===== config.mk =====
export PLATFORM = asap7
export DESIGN_NAME = argmax_top2
export DESIGN_NICKNAME = d
export VERILOG_FILES = /design/src/rtl/argmax_top2.sv
export SDC_FILE = /design/constraint.sdc
export NUM_CORES = 1
export LEC_CHECK = 0
export BUFFER_PORTS_ARGS = -buffer_cell BUFx2_ASAP7_75t_R
export CAP_MARGIN = 15
export CELL_PAD_IN_SITES_DETAIL_PLACEMENT = 1
export CELL_PAD_IN_SITES_GLOBAL_PLACEMENT = 1
export CORE_ASPECT_RATIO = 0.9
export CORE_MARGIN = 1
export CORE_UTILIZATION = 47
export CORNER = TC
export CTS_CLUSTER_DIAMETER = 5
export DETAILED_ROUTE_END_ITERATION = 7
export GPL_ROUTABILITY_DRIVEN = 0
export GPL_TIMING_DRIVEN = 0
export MAX_ROUTING_LAYER = M5
export PLACE_DENSITY = 0.92
export SKIP_CTS_REPAIR_TIMING = 1
export SYNTH_ARGS = -nofsm -noshare
export SYNTH_HDL_FRONTEND = slang
export SYNTH_SLANG_ARGS = --single-unit
export TNS_END_PERCENT = 50

===== constraint.sdc =====
# times in ps, capacitances in fF
create_clock -name clk -period 827 [get_ports clk]
set_input_delay 82.7 -clock clk [delete_from_list [all_inputs] [get_ports clk]]
set_output_delay 82.7 -clock clk [all_outputs]
set_load 10 [all_outputs]

===== src/rtl/argmax_top2.sv =====
// argmax_top2: streaming argmax over one frame of signed class sums, reporting winner and runner-up.
// Optional runner-up tracker and margin subtractor are built only when ARGMAX_MARGIN_EN is defined.
module argmax_top2 #(
   parameter int SUM_W     = 14,
   parameter int CLS_W     = 4,
   parameter int MAX_CLASS = 16
) (
   input  logic             clk,
   input  logic             rst,
   input  logic [CLS_W:0]   cfg_num_class,
   input  logic             flush,
   input  logic             in_valid,
   output logic             in_ready,
   input  logic [SUM_W-1:0] in_sum,
   input  logic [CLS_W-1:0] in_idx,
   output logic             out_valid,
   input  logic             out_ready,
   output logic [CLS_W-1:0] out_class,
   output logic [CLS_W-1:0] out_second,
   output logic [SUM_W-1:0] out_max_sum,
   output logic [SUM_W-1:0] out_margin,
   output logic             out_err
);

   localparam logic [SUM_W-1:0] S_MIN    = {1'b1, {(SUM_W-1){1'b0}}};
   localparam logic [CLS_W:0]   NCLS_MAX = (CLS_W+1)'(MAX_CLASS);
   localparam logic [CLS_W:0]   NCLS_MIN = (CLS_W+1)'(2);
   localparam logic [CLS_W:0]   ONE      = (CLS_W+1)'(1);

   typedef enum logic {COLLECT = 1'b0, RESULT = 1'b1} state_t;
   state_t state, state_nxt;

   logic [CLS_W:0]   cnt, ncls_q, cfg_clamped, ncls_cur;
   logic             err_f, accept, last, idx_err;
   logic [SUM_W-1:0] max_s, nmax_s;
   logic [CLS_W-1:0] max_i, nmax_i;
`ifdef ARGMAX_MARGIN_EN
   logic [SUM_W-1:0] sec_s, nsec_s;
   logic [CLS_W-1:0] sec_i, nsec_i;
`endif

   assign accept   = in_valid && in_ready && !flush;
   assign ncls_cur = (cnt == '0) ? cfg_clamped : ncls_q;
   assign last     = (cnt == ncls_cur - ONE);
   assign idx_err  = ({1'b0, in_idx} != cnt);

   always_comb begin
      cfg_clamped = cfg_num_class;
      if (cfg_num_class < NCLS_MIN)
         cfg_clamped = NCLS_MIN;
      else if (cfg_num_class > NCLS_MAX)
         cfg_clamped = NCLS_MAX;
   end

   // Strict greater-than only: ties keep the earlier arrival in both slots.
   always_comb begin
      nmax_s = max_s;
      nmax_i = max_i;
`ifdef ARGMAX_MARGIN_EN
      nsec_s = sec_s;
      nsec_i = sec_i;
      if ($signed(in_sum) > $signed(max_s)) begin
         nsec_s = max_s;
         nsec_i = max_i;
         nmax_s = in_sum;
         nmax_i = in_idx;
      end else if ($signed(in_sum) > $signed(sec_s)) begin
         nsec_s = in_sum;
         nsec_i = in_idx;
      end
`else
      if ($signed(in_sum) > $signed(max_s)) begin
         nmax_s = in_sum;
         nmax_i = in_idx;
      end
`endif
   end

   always_ff @(posedge clk) begin
      if (rst)
         state <= COLLECT;
      else
         state <= state_nxt;
   end

   always_comb begin
      state_nxt = state;
      if (flush)
         state_nxt = COLLECT;
      else begin
         case (state)
            COLLECT: if (accept && last) state_nxt = RESULT;
            RESULT:  if (out_ready)      state_nxt = COLLECT;
            default: state_nxt = COLLECT;
         endcase
      end
   end

   always_comb begin
      in_ready  = (state == COLLECT) && !rst;
      out_valid = (state == RESULT);
   end

   always_ff @(posedge clk) begin
      if (rst) begin
         cnt         <= '0;
         ncls_q      <= NCLS_MIN;
         err_f       <= 1'b0;
         max_s       <= S_MIN;
         max_i       <= '0;
         out_class   <= '0;
         out_max_sum <= '0;
         out_err     <= 1'b0;
`ifdef ARGMAX_MARGIN_EN
         sec_s       <= S_MIN;
         sec_i       <= '0;
         out_second  <= '0;
         out_margin  <= '0;
`endif
      end else if (flush) begin
         cnt   <= '0;
         err_f <= 1'b0;
         max_s <= S_MIN;
         max_i <= '0;
`ifdef ARGMAX_MARGIN_EN
         sec_s <= S_MIN;
         sec_i <= '0;
`endif
      end else if (accept) begin
         if (cnt == '0)
            ncls_q <= cfg_clamped;
         if (last) begin
            out_class   <= nmax_i;
            out_max_sum <= nmax_s;
            out_err     <= err_f | idx_err;
            cnt         <= '0;
            err_f       <= 1'b0;
            max_s       <= S_MIN;
            max_i       <= '0;
`ifdef ARGMAX_MARGIN_EN
            // max never falls below sec, so the widened difference always fits unsigned SUM_W.
            out_second  <= nsec_i;
            out_margin  <= SUM_W'({nmax_s[SUM_W-1], nmax_s} - {nsec_s[SUM_W-1], nsec_s});
            sec_s       <= S_MIN;
            sec_i       <= '0;
`endif
         end else begin
            cnt   <= cnt + ONE;
            err_f <= err_f | idx_err;
            max_s <= nmax_s;
            max_i <= nmax_i;
`ifdef ARGMAX_MARGIN_EN
            sec_s <= nsec_s;
            sec_i <= nsec_i;
`endif
         end
      end
   end

`ifndef ARGMAX_MARGIN_EN
   assign out_second = '0;
   assign out_margin = '0;
`endif

endmodule


# Word level (Yosys, flattened, before mapping)
# Cells that the tools add are included.
[totals]
regBits = 49
wordCells = 41
[classes]
n_bitwise = 3
order_cmp = 3
muxes = 12
reduce_logical = 10
addsub = 2
n_eq_ne = 2
[ops]
columns = ["op", "count"]
rows = [
  ["14-bit two-way mux", 2],
  ["5-bit two-way mux", 4],
  ["14-bit > comparator", 1],
  ["4-bit two-way mux", 2],
  ["5-bit by 1-bit adder with 5-bit output (second input constant)", 1],
  ["5-bit == test", 1],
  ["5-bit > comparator (second input constant)", 1],
  ["5-bit logical NOT", 1],
  ["5-bit by 2-bit less-than comparator with 1-bit output (second input constant)", 1],
  ["4-bit by 5-bit inequality test with 1-bit output", 1],
  ["5-bit by 1-bit subtractor with 5-bit output (second input constant)", 1],
  ["1-bit logical AND", 4],
  ["1-bit two-way mux", 3],
  ["3-bit AND reduction", 1],
  ["1-bit logical NOT", 2],
  ["1-bit inverter", 2],
  ["1-bit case mux with 2 select lines", 1],
  ["2-bit AND reduction", 1],
  ["2-bit OR reduction", 1],
  ["1-bit bitwise OR", 1],
]

# Depth between registers and ports, before layout
# Gate-level depths: netlist of the first run.
[logic_depth]
word_depth = 9
depth_mapped = 11
ltp_nobuf = 8

# Worst setup path before layout of the first run
# No wires, ideal clock.
[synth_path]
kind = "input to register"
from = "in in_sum[11]"
to = "reg out_class[2]"
t_arrival_ps = 393.6
path_buffers = 3
t_required_ps = 808.9
cell_stages = 11
setup_ps = 18.1
path_slack_ps = 415.4
path_cell_list = "XOR2x2 AND5x1 OA211x2 BUFx6f AOI221x1 AO21x1 BUFx3 AOI22x1 BUFx2 OA21x2 OA21x2"
[synth_between]
elab_chain_cells = 2
[synth_lines]
columns = ["item", "line", "source"]
rows = [
  ["start: declaration", "14", "input logic [SUM_W-1:0] in_sum,"],
  ["14-bit > comparator", "72", "if ($signed(in_sum) > $signed(max_s)) begin"],
  ["4-bit two-way mux", "72", ""],
  ["end signal: assignment", "133", "out_class <= nmax_i;"],
  ["end: declaration", "18", "output logic [CLS_W-1:0] out_class,"],
]
# No other way between the ends.
# A chain may end at the register's enable or synchronous reset.

# Worst setup path in the final report of the first run
[layout_path]
from = "reg max_s[10]"
to = "reg out_max_sum[5]"
[layout_between]
elab_chain_cells = 2
[layout_lines]
columns = ["item", "line", "source"]
rows = [
  ["start: declaration", "35", "logic [SUM_W-1:0] max_s, nmax_s;"],
  ["start signal: assignment", "150", "max_s <= nmax_s;"],
  ["14-bit > comparator", "72", ""],
  ["14-bit two-way mux", "72", ""],
  ["end signal: assignment", "134", "out_max_sum <= nmax_s;"],
  ["end: declaration", "20", "output logic [SUM_W-1:0] out_max_sum,"],
]
# No other way between the ends.

==> impl_metrics.toml, run 1 <==
[pwr]
p_leak_nw = 47.8
power_density_nw_per_um2 = 3230
power_uw = 167
irDropWorstVdd_mv = 1.13

[detailed_routing]
drt_iter0_markers = 126
ant_nets = 0
wire_per_inst_um = 2.03
route.detailed.drc = 0
vias_per_cell = 6.93
firstDrtPassIters = 4
via_count = 3445
wl_um = 1010

[place]
post-place-ws_ps = 359
dp_hpwl_um = 782
io_buffer_count = 47

[synth]
synth.distinct_cells = 33
synthTopCellsByArea = "DFFHQNx1 32%, OA21x2 13%, AO221x1 5.6%"
ys.warnings.count = 1
syn-instance-count = 359
syn_area_um2 = 44.1
syn-mean-instance-area_um2 = 0.123
synth_top_cell_by_area = "DFFHQNx1"
synth_seq_cells = 49
ys_seq_area_frac = 0.324
synth_top_area_frac = 0.324

[grt]
grt_max_degree = 16
grt_pass1_vias = 3502
grt.overflow.total = 0
grt_first_pass_wirelength_um = 1620
grtUsageTotal = 0.119

[floorplan]
io_pins = 67
die_w_um = 12.2
fp-row-count = 33
start_util = 0.487
die_area_um2 = 137
core-area_um2 = 90.5
die_h_um = 11.2

[sta]
final.min_clock_period_ps = 431
tightest_slew_ps = 79.1
max_freq_ghz = 2.32
slew_viol_final = 0
timing.setup.tns_ps = 0
fin_ws_ps = 396
clock_skew_ps = 5.95
period_share = 0.521
max_slew_margin = 0.753
rsz0062_at_grt = "no"
finalHoldViolations = 0
setup_viol = 0

[worst_setup_path]
endpoint_kind = "flop"
crit_top_cell = "OA21x2"
critical_path.max_fanout = 10
path_cells = "XOR2x2 -> AND5x1 -> OA211x2 -> BUFx6f -> AOI221x1 -> AO21x1 -> BUFx3 -> AOI22x1 -> BUFx2 -> OA21x2 -> OA21x2"
cp_data_arrival_time_ps = 481
cpPeakStageDelay_ps = 70
crit_required_ps = 877
path_class = "reg -> reg"
crit_path_start_kind = "flop"
slowest_stage = "DFFHQNx1"

[final_layout]
seq_area_um2 = 14.3
multi_input_area_um2 = 24.2
drive_above_1_share = 0.459
fillers = 697
fin_util = 0.569
n_antenna_cell = 0
synthToLayoutAreaGrowth_pct = 16.8
final_nets = 458

[run_status]
status = "finished clean"

[clock_tree]
cts_root_buf = "BUFx2"
cts_inserted_buffers = 5
clk_pin_slew_worst_paths_ps = 47
h-tree-depth = 2
clock_sink_count = 49
clk_latency_ps = 59
cts_buffer_depth = 2
tritoncts = "built"

[worst_hold_path]
holdCritPathClass = "in -> reg"

[flow_run]
maxCapViolCount = 0
-- state kept, by name, indices dropped and copies added, names as in the netlist --
signal / count
max_i: 4
cnt: 5
out_max_sum: 14
err_f: 1
out_err: 1
max_s: 14
ncls_q: 5
out_class: 4
out_valid: 1
-- cell type report --
class,count,area share
Tap cell,66,0.0374
Multi-Input combinational cell,215,0.470
Clock buffer,8,0.0255
Tie cell,18,0.0153
Sequential cell,49,0.277
Timing Repair Buffer,47,0.0665
Buffer,40,0.0620
Inverter,54,0.0459
-- power by group --
group          total (mW)  switching, mW  internal, mW
clock network      0.0555         0.0242        0.0313
logic              0.0375         0.0213        0.0161
registers          0.0735        0.00150        0.0720
total               0.167         0.0470         0.119
-- Yosys cell counts --
master / number
OA21x2: 54
BUFx2: 33
OR3x1: 6
AOI22x1: 1
AND4x1: 6
NAND2x1: 14
AND5x1: 3
AOI211x1: 3
MAJx2: 2
AND3x4: 1
TIELOx1: 1
OR2x2: 9
OAI22x1: 1
AO31x2: 1
NOR2x1: 7
OR4x1: 1
XNOR2x2: 1
AO22x1: 2
AO32x1: 20
XOR2x2: 14
INVx1: 54
AND3x1: 9
BUFx6f: 3
NAND3x1: 2
OAI21x1: 5
BUFx3: 4
OA211x2: 11
AO221x1: 17
DFFHQNx1: 49
AO21x1: 14
AND2x2: 9
AND5x2: 1
AOI221x1: 1
-- worst paths after layout --
path	cells past startpoint	slack, ps	endpoint	start
min	2	40	out_max_sum[13]	rst
min reg2reg	1	59	out_max_sum[13]	out_max_sum[13]
max	11	396	out_max_sum[5]	max_s[10]
max reg2reg	11	396	out_max_sum[5]	max_s[10]
-- critical path: cells and delay by family, from the launching register on --
family | cells | cell delay (ps)
AND/OR/NAND/NOR | 1 | 40
XOR/XNOR | 1 | 39
buffers and inverters | 3 | 94
flip-flops | 1 | 70
AO/OA/AOI/OAI | 6 | 175
-- per-layer routing --
| layer | GRT usage | routed length (um) | vias up | part of all wire |
|---|---|---|---|---|
| M4 | 0.0172 | 86 | 49 | 0.085 |
| M1 | - | - | 1376 | - |
| M3 | 0.204 | 515 | 222 | 0.51 |
| M5 | 0.0221 | 37 | 0 | 0.037 |
| M6 | - | 0 | 0 | 0 |
| M2 | 0.196 | 370 | 1798 | 0.37 |
| M7 | - | 0 | - | 0 |
-- per-stage QoR --
stage / instance area [um2] / hold slack [ps] / std cells
2_1_floorplan: 44.8 / 56.3 / 376
3_3_place_gp: 50.2 / 58.7 / 489
3_5_place_dp: 50.2 / 59.1 / 489
4_1_cts: 51.5 / 39.1 / 497
5_1_grt: 51.5 / 36.7 / 497
6_report: 51.5 / 40.4 / 497
-- logic make-up after synthesis --
kind of cell,count (synthesis),synth area share
AO/OA/AOI/OAI,130,0.339
XOR/XNOR,15,0.0546
adder cells (fa/ha/maj),2,0.00595
buffers and inverters,94,0.126
flip-flops,49,0.324
other,1,0.000992
AND/OR/NAND/NOR,68,0.150
-- cells in the final DEF, fill, tap and decap left out, drive strengths merged, types with 6 or more instances in the layout --
| cell | instances |
|---|---|
| AND2 | 9 |
| AND3 | 10 |
| AND4 | 6 |
| AO21 | 14 |
| AO221 | 17 |
| AO32 | 20 |
| BUF | 95 |
| DFFHQN | 49 |
| INV | 54 |
| NAND2 | 14 |
| NOR2 | 7 |
| OA21 | 54 |
| OA211 | 11 |
| OR2 | 9 |
| OR3 | 6 |
| TIELO | 18 |
| XOR2 | 14 |
Note: power is estimated with default switching activity, not from simulation.
==> inputs of run 2 (changes only) <==
--- a/config.mk
+++ b/config.mk
@@ -11,14 +11,14 @@
 export CELL_PAD_IN_SITES_GLOBAL_PLACEMENT = 1
 export CORE_ASPECT_RATIO = 0.9
 export CORE_MARGIN = 1
-export CORE_UTILIZATION = 47
+export CORE_UTILIZATION = 39
 export CORNER = TC
 export CTS_CLUSTER_DIAMETER = 5
 export DETAILED_ROUTE_END_ITERATION = 7
 export GPL_ROUTABILITY_DRIVEN = 0
 export GPL_TIMING_DRIVEN = 0
 export MAX_ROUTING_LAYER = M5
-export PLACE_DENSITY = 0.92
+export PLACE_DENSITY = 0.83
 export SKIP_CTS_REPAIR_TIMING = 1
 export SYNTH_ARGS = -nofsm -noshare
 export SYNTH_HDL_FRONTEND = slang
==> constraint.sdc (replaced) <==
# times in ps, capacitances in fF
create_clock -name clk -period 360 [get_ports clk]
set_input_delay 36 -clock clk [delete_from_list [all_inputs] [get_ports clk]]
set_output_delay 36 -clock clk [all_outputs]
set_load 10 [all_outputs]
==> impl_metrics.toml, run 2 (synthesis gave the netlist of run 1 again) <==
[detailed_routing]
wl_um = 1100
via_count = 3704
wire_per_inst_um = 2.04
ant_nets = 0
route.detailed.drc = 0
firstDrtPassIters = 4
drt_iter0_markers = 62
vias_per_cell = 6.88

[sta]
tightest_slew_ps = 76.3
setup_viol = 39
timing.setup.tns_ps = -825
fin_ws_ps = -29.1
slew_viol_final = 0
rsz0062_at_grt = "yes"
fin_hold_ws_ps = -0.225
max_slew_margin = 0.762
clock_skew_ps = 5.51
finalHoldViolations = 1
max_freq_ghz = 2.57
period_share = 1.08
final.min_clock_period_ps = 389

[clock_tree]
tritoncts = "built"
cts_buffer_depth = 2
cts_root_buf = "BUFx4"
clk_latency_ps = 60
h-tree-depth = 2
clk_pin_slew_worst_paths_ps = 28
cts_inserted_buffers = 5
clock_sink_count = 49

[final_layout]
final_common_cell = "BUFx2"
biggestRegsByFlops = "max_s: 14 flops, out_max_sum: 14 flops"
n_antenna_cell = 0
most-common-layout-cells = "82 x BUFx2, 54 x OA21x2, 53 x INVx1, 49 x DFFHQNx1, 26 x BUFx3"
drive_above_1_share = 0.511
stdcell_area_um2 = 55.6
fin_util = 0.498
fillers = 772
final_nets = 491
synthToLayoutAreaGrowth_pct = 26.0

[place]
dp_hpwl_um = 787
io_buffer_count = 47
placed_area_um2 = 50.4

[floorplan]
die_w_um = 13.2
io_pins = 67
die_h_um = 12.1
start_util = 0.395
core-area_um2 = 112
die_area_um2 = 160
fp-row-count = 37

[pwr]
p_leak_nw = 55.4
power_uw = 376
power_density_nw_per_um2 = 6770
irDropWorstVdd_mv = 2.95

[worst_hold_path]
holdCritPathClass = "in -> reg"

[worst_setup_path]
cp_data_arrival_time_ps = 436
crit_end = "max_s[12]"
crit_top_cell = "BUFx6f"
path_depth = 12
reg2reg_to = "max_s[12]"
crit_path_start = "cnt[0]"
path_cells = "BUFx6f -> AND5x2 -> BUFx6f -> BUFx6f -> OR3x1 -> AND2x2 -> OA21x2 -> OAI22x1 -> AO21x2 -> OAI21x1 -> BUFx3 -> AO32x1"
slowest_stage = "DFFHQNx1"
cp_top_family = "compound AO/OA/AOI/OAI gates"
reg2reg_from = "cnt[0]"
critical_path.max_fanout = 8
endpoint_kind = "flop"
crit_required_ps = 407
rrSetupSlack_ps = -29
r2r_cells = 12
crit_path_start_kind = "flop"
path_class = "reg -> reg"
crit_buf_inv = 4
cpPeakStageDelay_ps = 58

[grt]
grt.overflow.total = 0
grt_first_pass_wirelength_um = 1610
grt_pass1_vias = 3366
grtUsageTotal = 0.100
grt_max_degree = 15

[run_status]
status = "finished with violations"
violations = "negative hold slack, negative setup slack"

[flow_run]
maxCapViolCount = 0
## run 2: cell count changes in the layout (fill, tap and decap cells not counted), moves of 2 or more
cell / change
BUFx2: -4
BUFx3: +22
BUFx4: +5
BUFx6f: +9
NAND2x1: -2
NAND2x2: +2
## run 2: layout make-up
type	instances	area (um2)	area share
multi-input combinational	215	24.6	0.443
sequential	49	14.3	0.257
timing repair buffer	80	6.39	0.115
buffer	40	3.85	0.0693
inverter	54	2.38	0.0428
tap	74	2.16	0.0388
clock buffer	8	1.09	0.0197
tie	18	0.787	0.0142
## run 2: power by group
part | leakage (nW) | total, mW | switching (mW) | internal (mW)
Sequential | 10.8 | 0.169 | 0.00344 | 0.166
Combinational | 43.1 | 0.0958 | 0.0520 | 0.0437
Clock | 1.45 | 0.111 | 0.0527 | 0.0583
## run 2: through the flow
step | instances | setup slack [ps]
2_1_floorplan | 376 | -31.0
3_3_place_gp | 497 | -57.7
3_5_place_dp | 497 | -62.4
4_1_cts | 505 | -61.6
5_1_grt | 538 | -37.5
6_report | 538 | -29.1
## run 2: routing by layer
metal	track usage	vias up	wire [um]
M1	-	1442	-
M2	0.185	1984	444
M3	0.151	242	523
M4	0.0177	36	100
M5	0.0193	0	27
M6	-	0	0
M7	-	-	0
## run 2: worst min path at each step
stage / start / to / slack (ps) / cells after the start
5_1_grt: in_sum[6] / max_s[6] / 0.06 / 2
4_1_cts: rst / out_class[3] / -5 / 2
6_report: in_sum[5] / max_s[5] / -0.2 / 2
3_3_place_gp: out_max_sum[13] / out_max_sum[13] / 59 / 1
3_5_place_dp: out_class[3] / out_class[3] / 60 / 1
2_1_floorplan: in_idx[3] / max_i[3] / 43 / 1
==> inputs of run 3 (changes only) <==
--- a/config.mk
+++ b/config.mk
@@ -5,21 +5,23 @@
 export SDC_FILE = /design/constraint.sdc
 export NUM_CORES = 1
 export LEC_CHECK = 0
+export ABC_AREA = 1
 export BUFFER_PORTS_ARGS = -buffer_cell BUFx2_ASAP7_75t_R
 export CAP_MARGIN = 15
 export CELL_PAD_IN_SITES_DETAIL_PLACEMENT = 1
 export CELL_PAD_IN_SITES_GLOBAL_PLACEMENT = 1
 export CORE_ASPECT_RATIO = 0.9
 export CORE_MARGIN = 1
-export CORE_UTILIZATION = 39
+export CORE_UTILIZATION = 41
 export CORNER = TC
 export CTS_CLUSTER_DIAMETER = 5
 export DETAILED_ROUTE_END_ITERATION = 7
 export GPL_ROUTABILITY_DRIVEN = 0
 export GPL_TIMING_DRIVEN = 0
 export MAX_ROUTING_LAYER = M5
-export PLACE_DENSITY = 0.83
+export PLACE_DENSITY = 0.84
 export SKIP_CTS_REPAIR_TIMING = 1
+export SLEW_MARGIN = 5
 export SYNTH_ARGS = -nofsm -noshare
 export SYNTH_HDL_FRONTEND = slang
 export SYNTH_SLANG_ARGS = --single-unit
==> impl_metrics.toml, run 3 <==
[final_layout]
fillers = 1046
drive_above_1_share = 0.307
synthToLayoutAreaGrowth_pct = 21.7
seq_area_um2 = 14.3
multi_input_area_um2 = 39.2
biggestRegsByFlops = "max_s: 14 flops, out_max_sum: 14 flops"
final_nets = 668
n_antenna_cell = 0
fin_util = 0.507
most-common-layout-cells = "100 x NAND2x1, 80 x BUFx2, 71 x INVx1, 61 x AOI21x1, 49 x DFFHQNx1"
final_common_cell = "NAND2x1"

[worst_setup_path]
rrSetupSlack_ps = -16
cpPeakStageDelay_ps = 57
crit_path_start_kind = "flop"
reg2reg_from = "cnt[0]"
crit_buf_inv = 3
r2r_cells = 14
crit_path_start = "cnt[0]"
crit_top_cell = "AOI21x1"
endpoint_kind = "flop"
cp_top_family = "simple AND/OR/NAND/NOR gates"
slowest_stage = "DFFHQNx1"
reg2reg_to = "max_s[3]"
crit_required_ps = 405
cp_data_arrival_time_ps = 421
path_cells = "BUFx6f -> NAND2x2 -> NOR2x2 -> BUFx3 -> AOI21x1 -> NOR2x1 -> NAND3x2 -> OAI21x1 -> NAND2x1 -> NAND2x2 -> AOI21x1 -> BUFx6f -> NAND2x1 -> AOI21x1"
critical_path.max_fanout = 7
path_class = "reg -> reg"

[synth]
synth_seq_cells = 49
synth_top_cell_by_area = "DFFHQNx1"
ys_seq_area_frac = 0.237
syn-mean-instance-area_um2 = 0.115
syn-instance-count = 525
ys.flop_type = "DFFHQNx1"
synth.distinct_cells = 31
synth_top_area_frac = 0.237
ys.warnings.count = 1
postSynth.asyncResetShare = 0
synth_common_cells = "107 x NAND2x1, 71 x INVx1, 61 x AOI21x1, 49 x DFFHQNx1, 43 x OAI21x1"
syn_area_um2 = 60.3
synth_most_common_cell = "NAND2x1"
synthTopCellsByArea = "DFFHQNx1 24%, NAND2x1 16%, AOI21x1 12%"

[clock_tree]
h-tree-depth = 2
cts_buffer_depth = 2
clock_sink_count = 49
cts_root_buf = "BUFx4"
clk_pin_slew_worst_paths_ps = 30
tritoncts = "built"
cts_inserted_buffers = 5
clk_latency_ps = 61

[grt]
grt.overflow.total = 0
grt_first_pass_wirelength_um = 2030
grt_max_degree = 16
grt_pass1_vias = 4259
grtUsageTotal = 0.104

[floorplan]
fp-row-count = 42
io_pins = 67
die_area_um2 = 200
die_w_um = 14.8
die_h_um = 13.5
start_util = 0.417
core-area_um2 = 145

[sta]
fin_ws_ps = -15.7
period_share = 1.04
final.min_clock_period_ps = 376
max_slew_margin = 0.660
max_freq_ghz = 2.66
slew_viol_final = 0
clock_skew_ps = 4.24
finalHoldViolations = 0
setup_viol = 40
rsz0062_at_grt = "yes"
fin_hold_ws_ps = 17.3
tightest_slew_ps = 109

[detailed_routing]
ant_nets = 0
wire_per_inst_um = 1.96
firstDrtPassIters = 4
via_count = 4581
route.detailed.drc = 0
drt_iter0_markers = 35
wl_um = 1420
vias_per_cell = 6.32

[run_status]
violations = "negative setup slack"
status = "finished with violations"

[pwr]
p_leak_nw = 68.7
irDropWorstVdd_mv = 2.29
power_density_nw_per_um2 = 5510

[place]
dp_hpwl_um = 1030
io_buffer_count = 45

[worst_hold_path]
min_delay_path_depth = 4
worstHoldStart = "out_ready"
hold_end = "out_valid"
holdCritPathClass = "in -> reg"

[flow_run]
maxCapViolCount = 0
==> run 3: changes by cell type in the layout (fill, tap and decap cells not counted), moves of 19 or more <==
cell and delta:
AO32x1 -19, AOI21x1 +61, NAND2x1 +88, NAND3x1 +23
NOR2x1 +29, OA21x2 -50, OAI21x1 +38
==> run 3: layer usage <==
layer	track usage	share of wire	wire, um	up-vias
M2	0.187	0.39	559	2483
M3	0.158	0.50	715	207
M7	-	0	0	-
M4	0.0228	0.073	103	43
M5	0.0207	0.030	42	0
M6	-	0	0	0
M1	-	-	-	1848
==> run 3: how the worst max path moves through the flow <==
stage	end	slack, ps	cells past startpoint
after floorplan	max_i[3]	-35	13
after global placement	max_s[11]	-65	13
after detailed placement	max_s[7]	-72	13
after CTS	max_s[5]	-76	13
after global routing	max_s[9]	-28	14
final	max_s[3]	-16	14
==> run 3: report_power, final <==
| group | switching [mW] | internal [mW] |
|---|---|---|
| clock network | 0.0573 | 0.0591 |
| logic | 0.0789 | 0.0438 |
| registers | 0.00183 | 0.163 |
==> run 3: worst reg2reg max path, stage delays in order (launching register included) <==
cell and delay (ps):
DFFHQNx1 57, BUFx6f 26, NAND2x2 16, NOR2x2 19, BUFx3 24, AOI21x1 13, NOR2x1 24, NAND3x2 33
OAI21x1 19, NAND2x1 23, NAND2x2 15, AOI21x1 31, BUFx6f 34, NAND2x1 15, AOI21x1 13
==> run 3: layout make-up <==
class,count,share of cell area
well taps,84,0.0334
clock inverters,1,0.000994
repair buffers,91,0.107
inverters,74,0.0457
multi-input cells,355,0.535
flip-flops and latches,49,0.195
clock buffers,7,0.0145
tie cells,18,0.0107
plain buffers,46,0.0579
==> run 3: stage by stage <==
step,instance area (um2),total power [mW],TNS (ps),setup slack (ps),cells
final,73.3,0.404,-412,-15.7,725
after global placement,67.0,0.278,-1526,-64.7,671
after detailed placement,67.0,0.279,-1827,-72.4,671
after floorplan,61.2,0.262,-559,-34.6,542
after global routing,73.3,0.414,-958,-28.0,725
after CTS,68.1,0.389,-1938,-76.2,679
==> run 3: kinds of logic (layout without fill, tap and decap cells) <==
logic type	count (synthesis)	in the layout	synth area share
AND/OR/NAND/NOR	200	200	0.340
AO/OA/AOI/OAI	134	134	0.249
buffers and inverters	120	219	0.118
flip-flops	49	49	0.237
XOR/XNOR	21	21	0.0559
other	1	18	0.000726
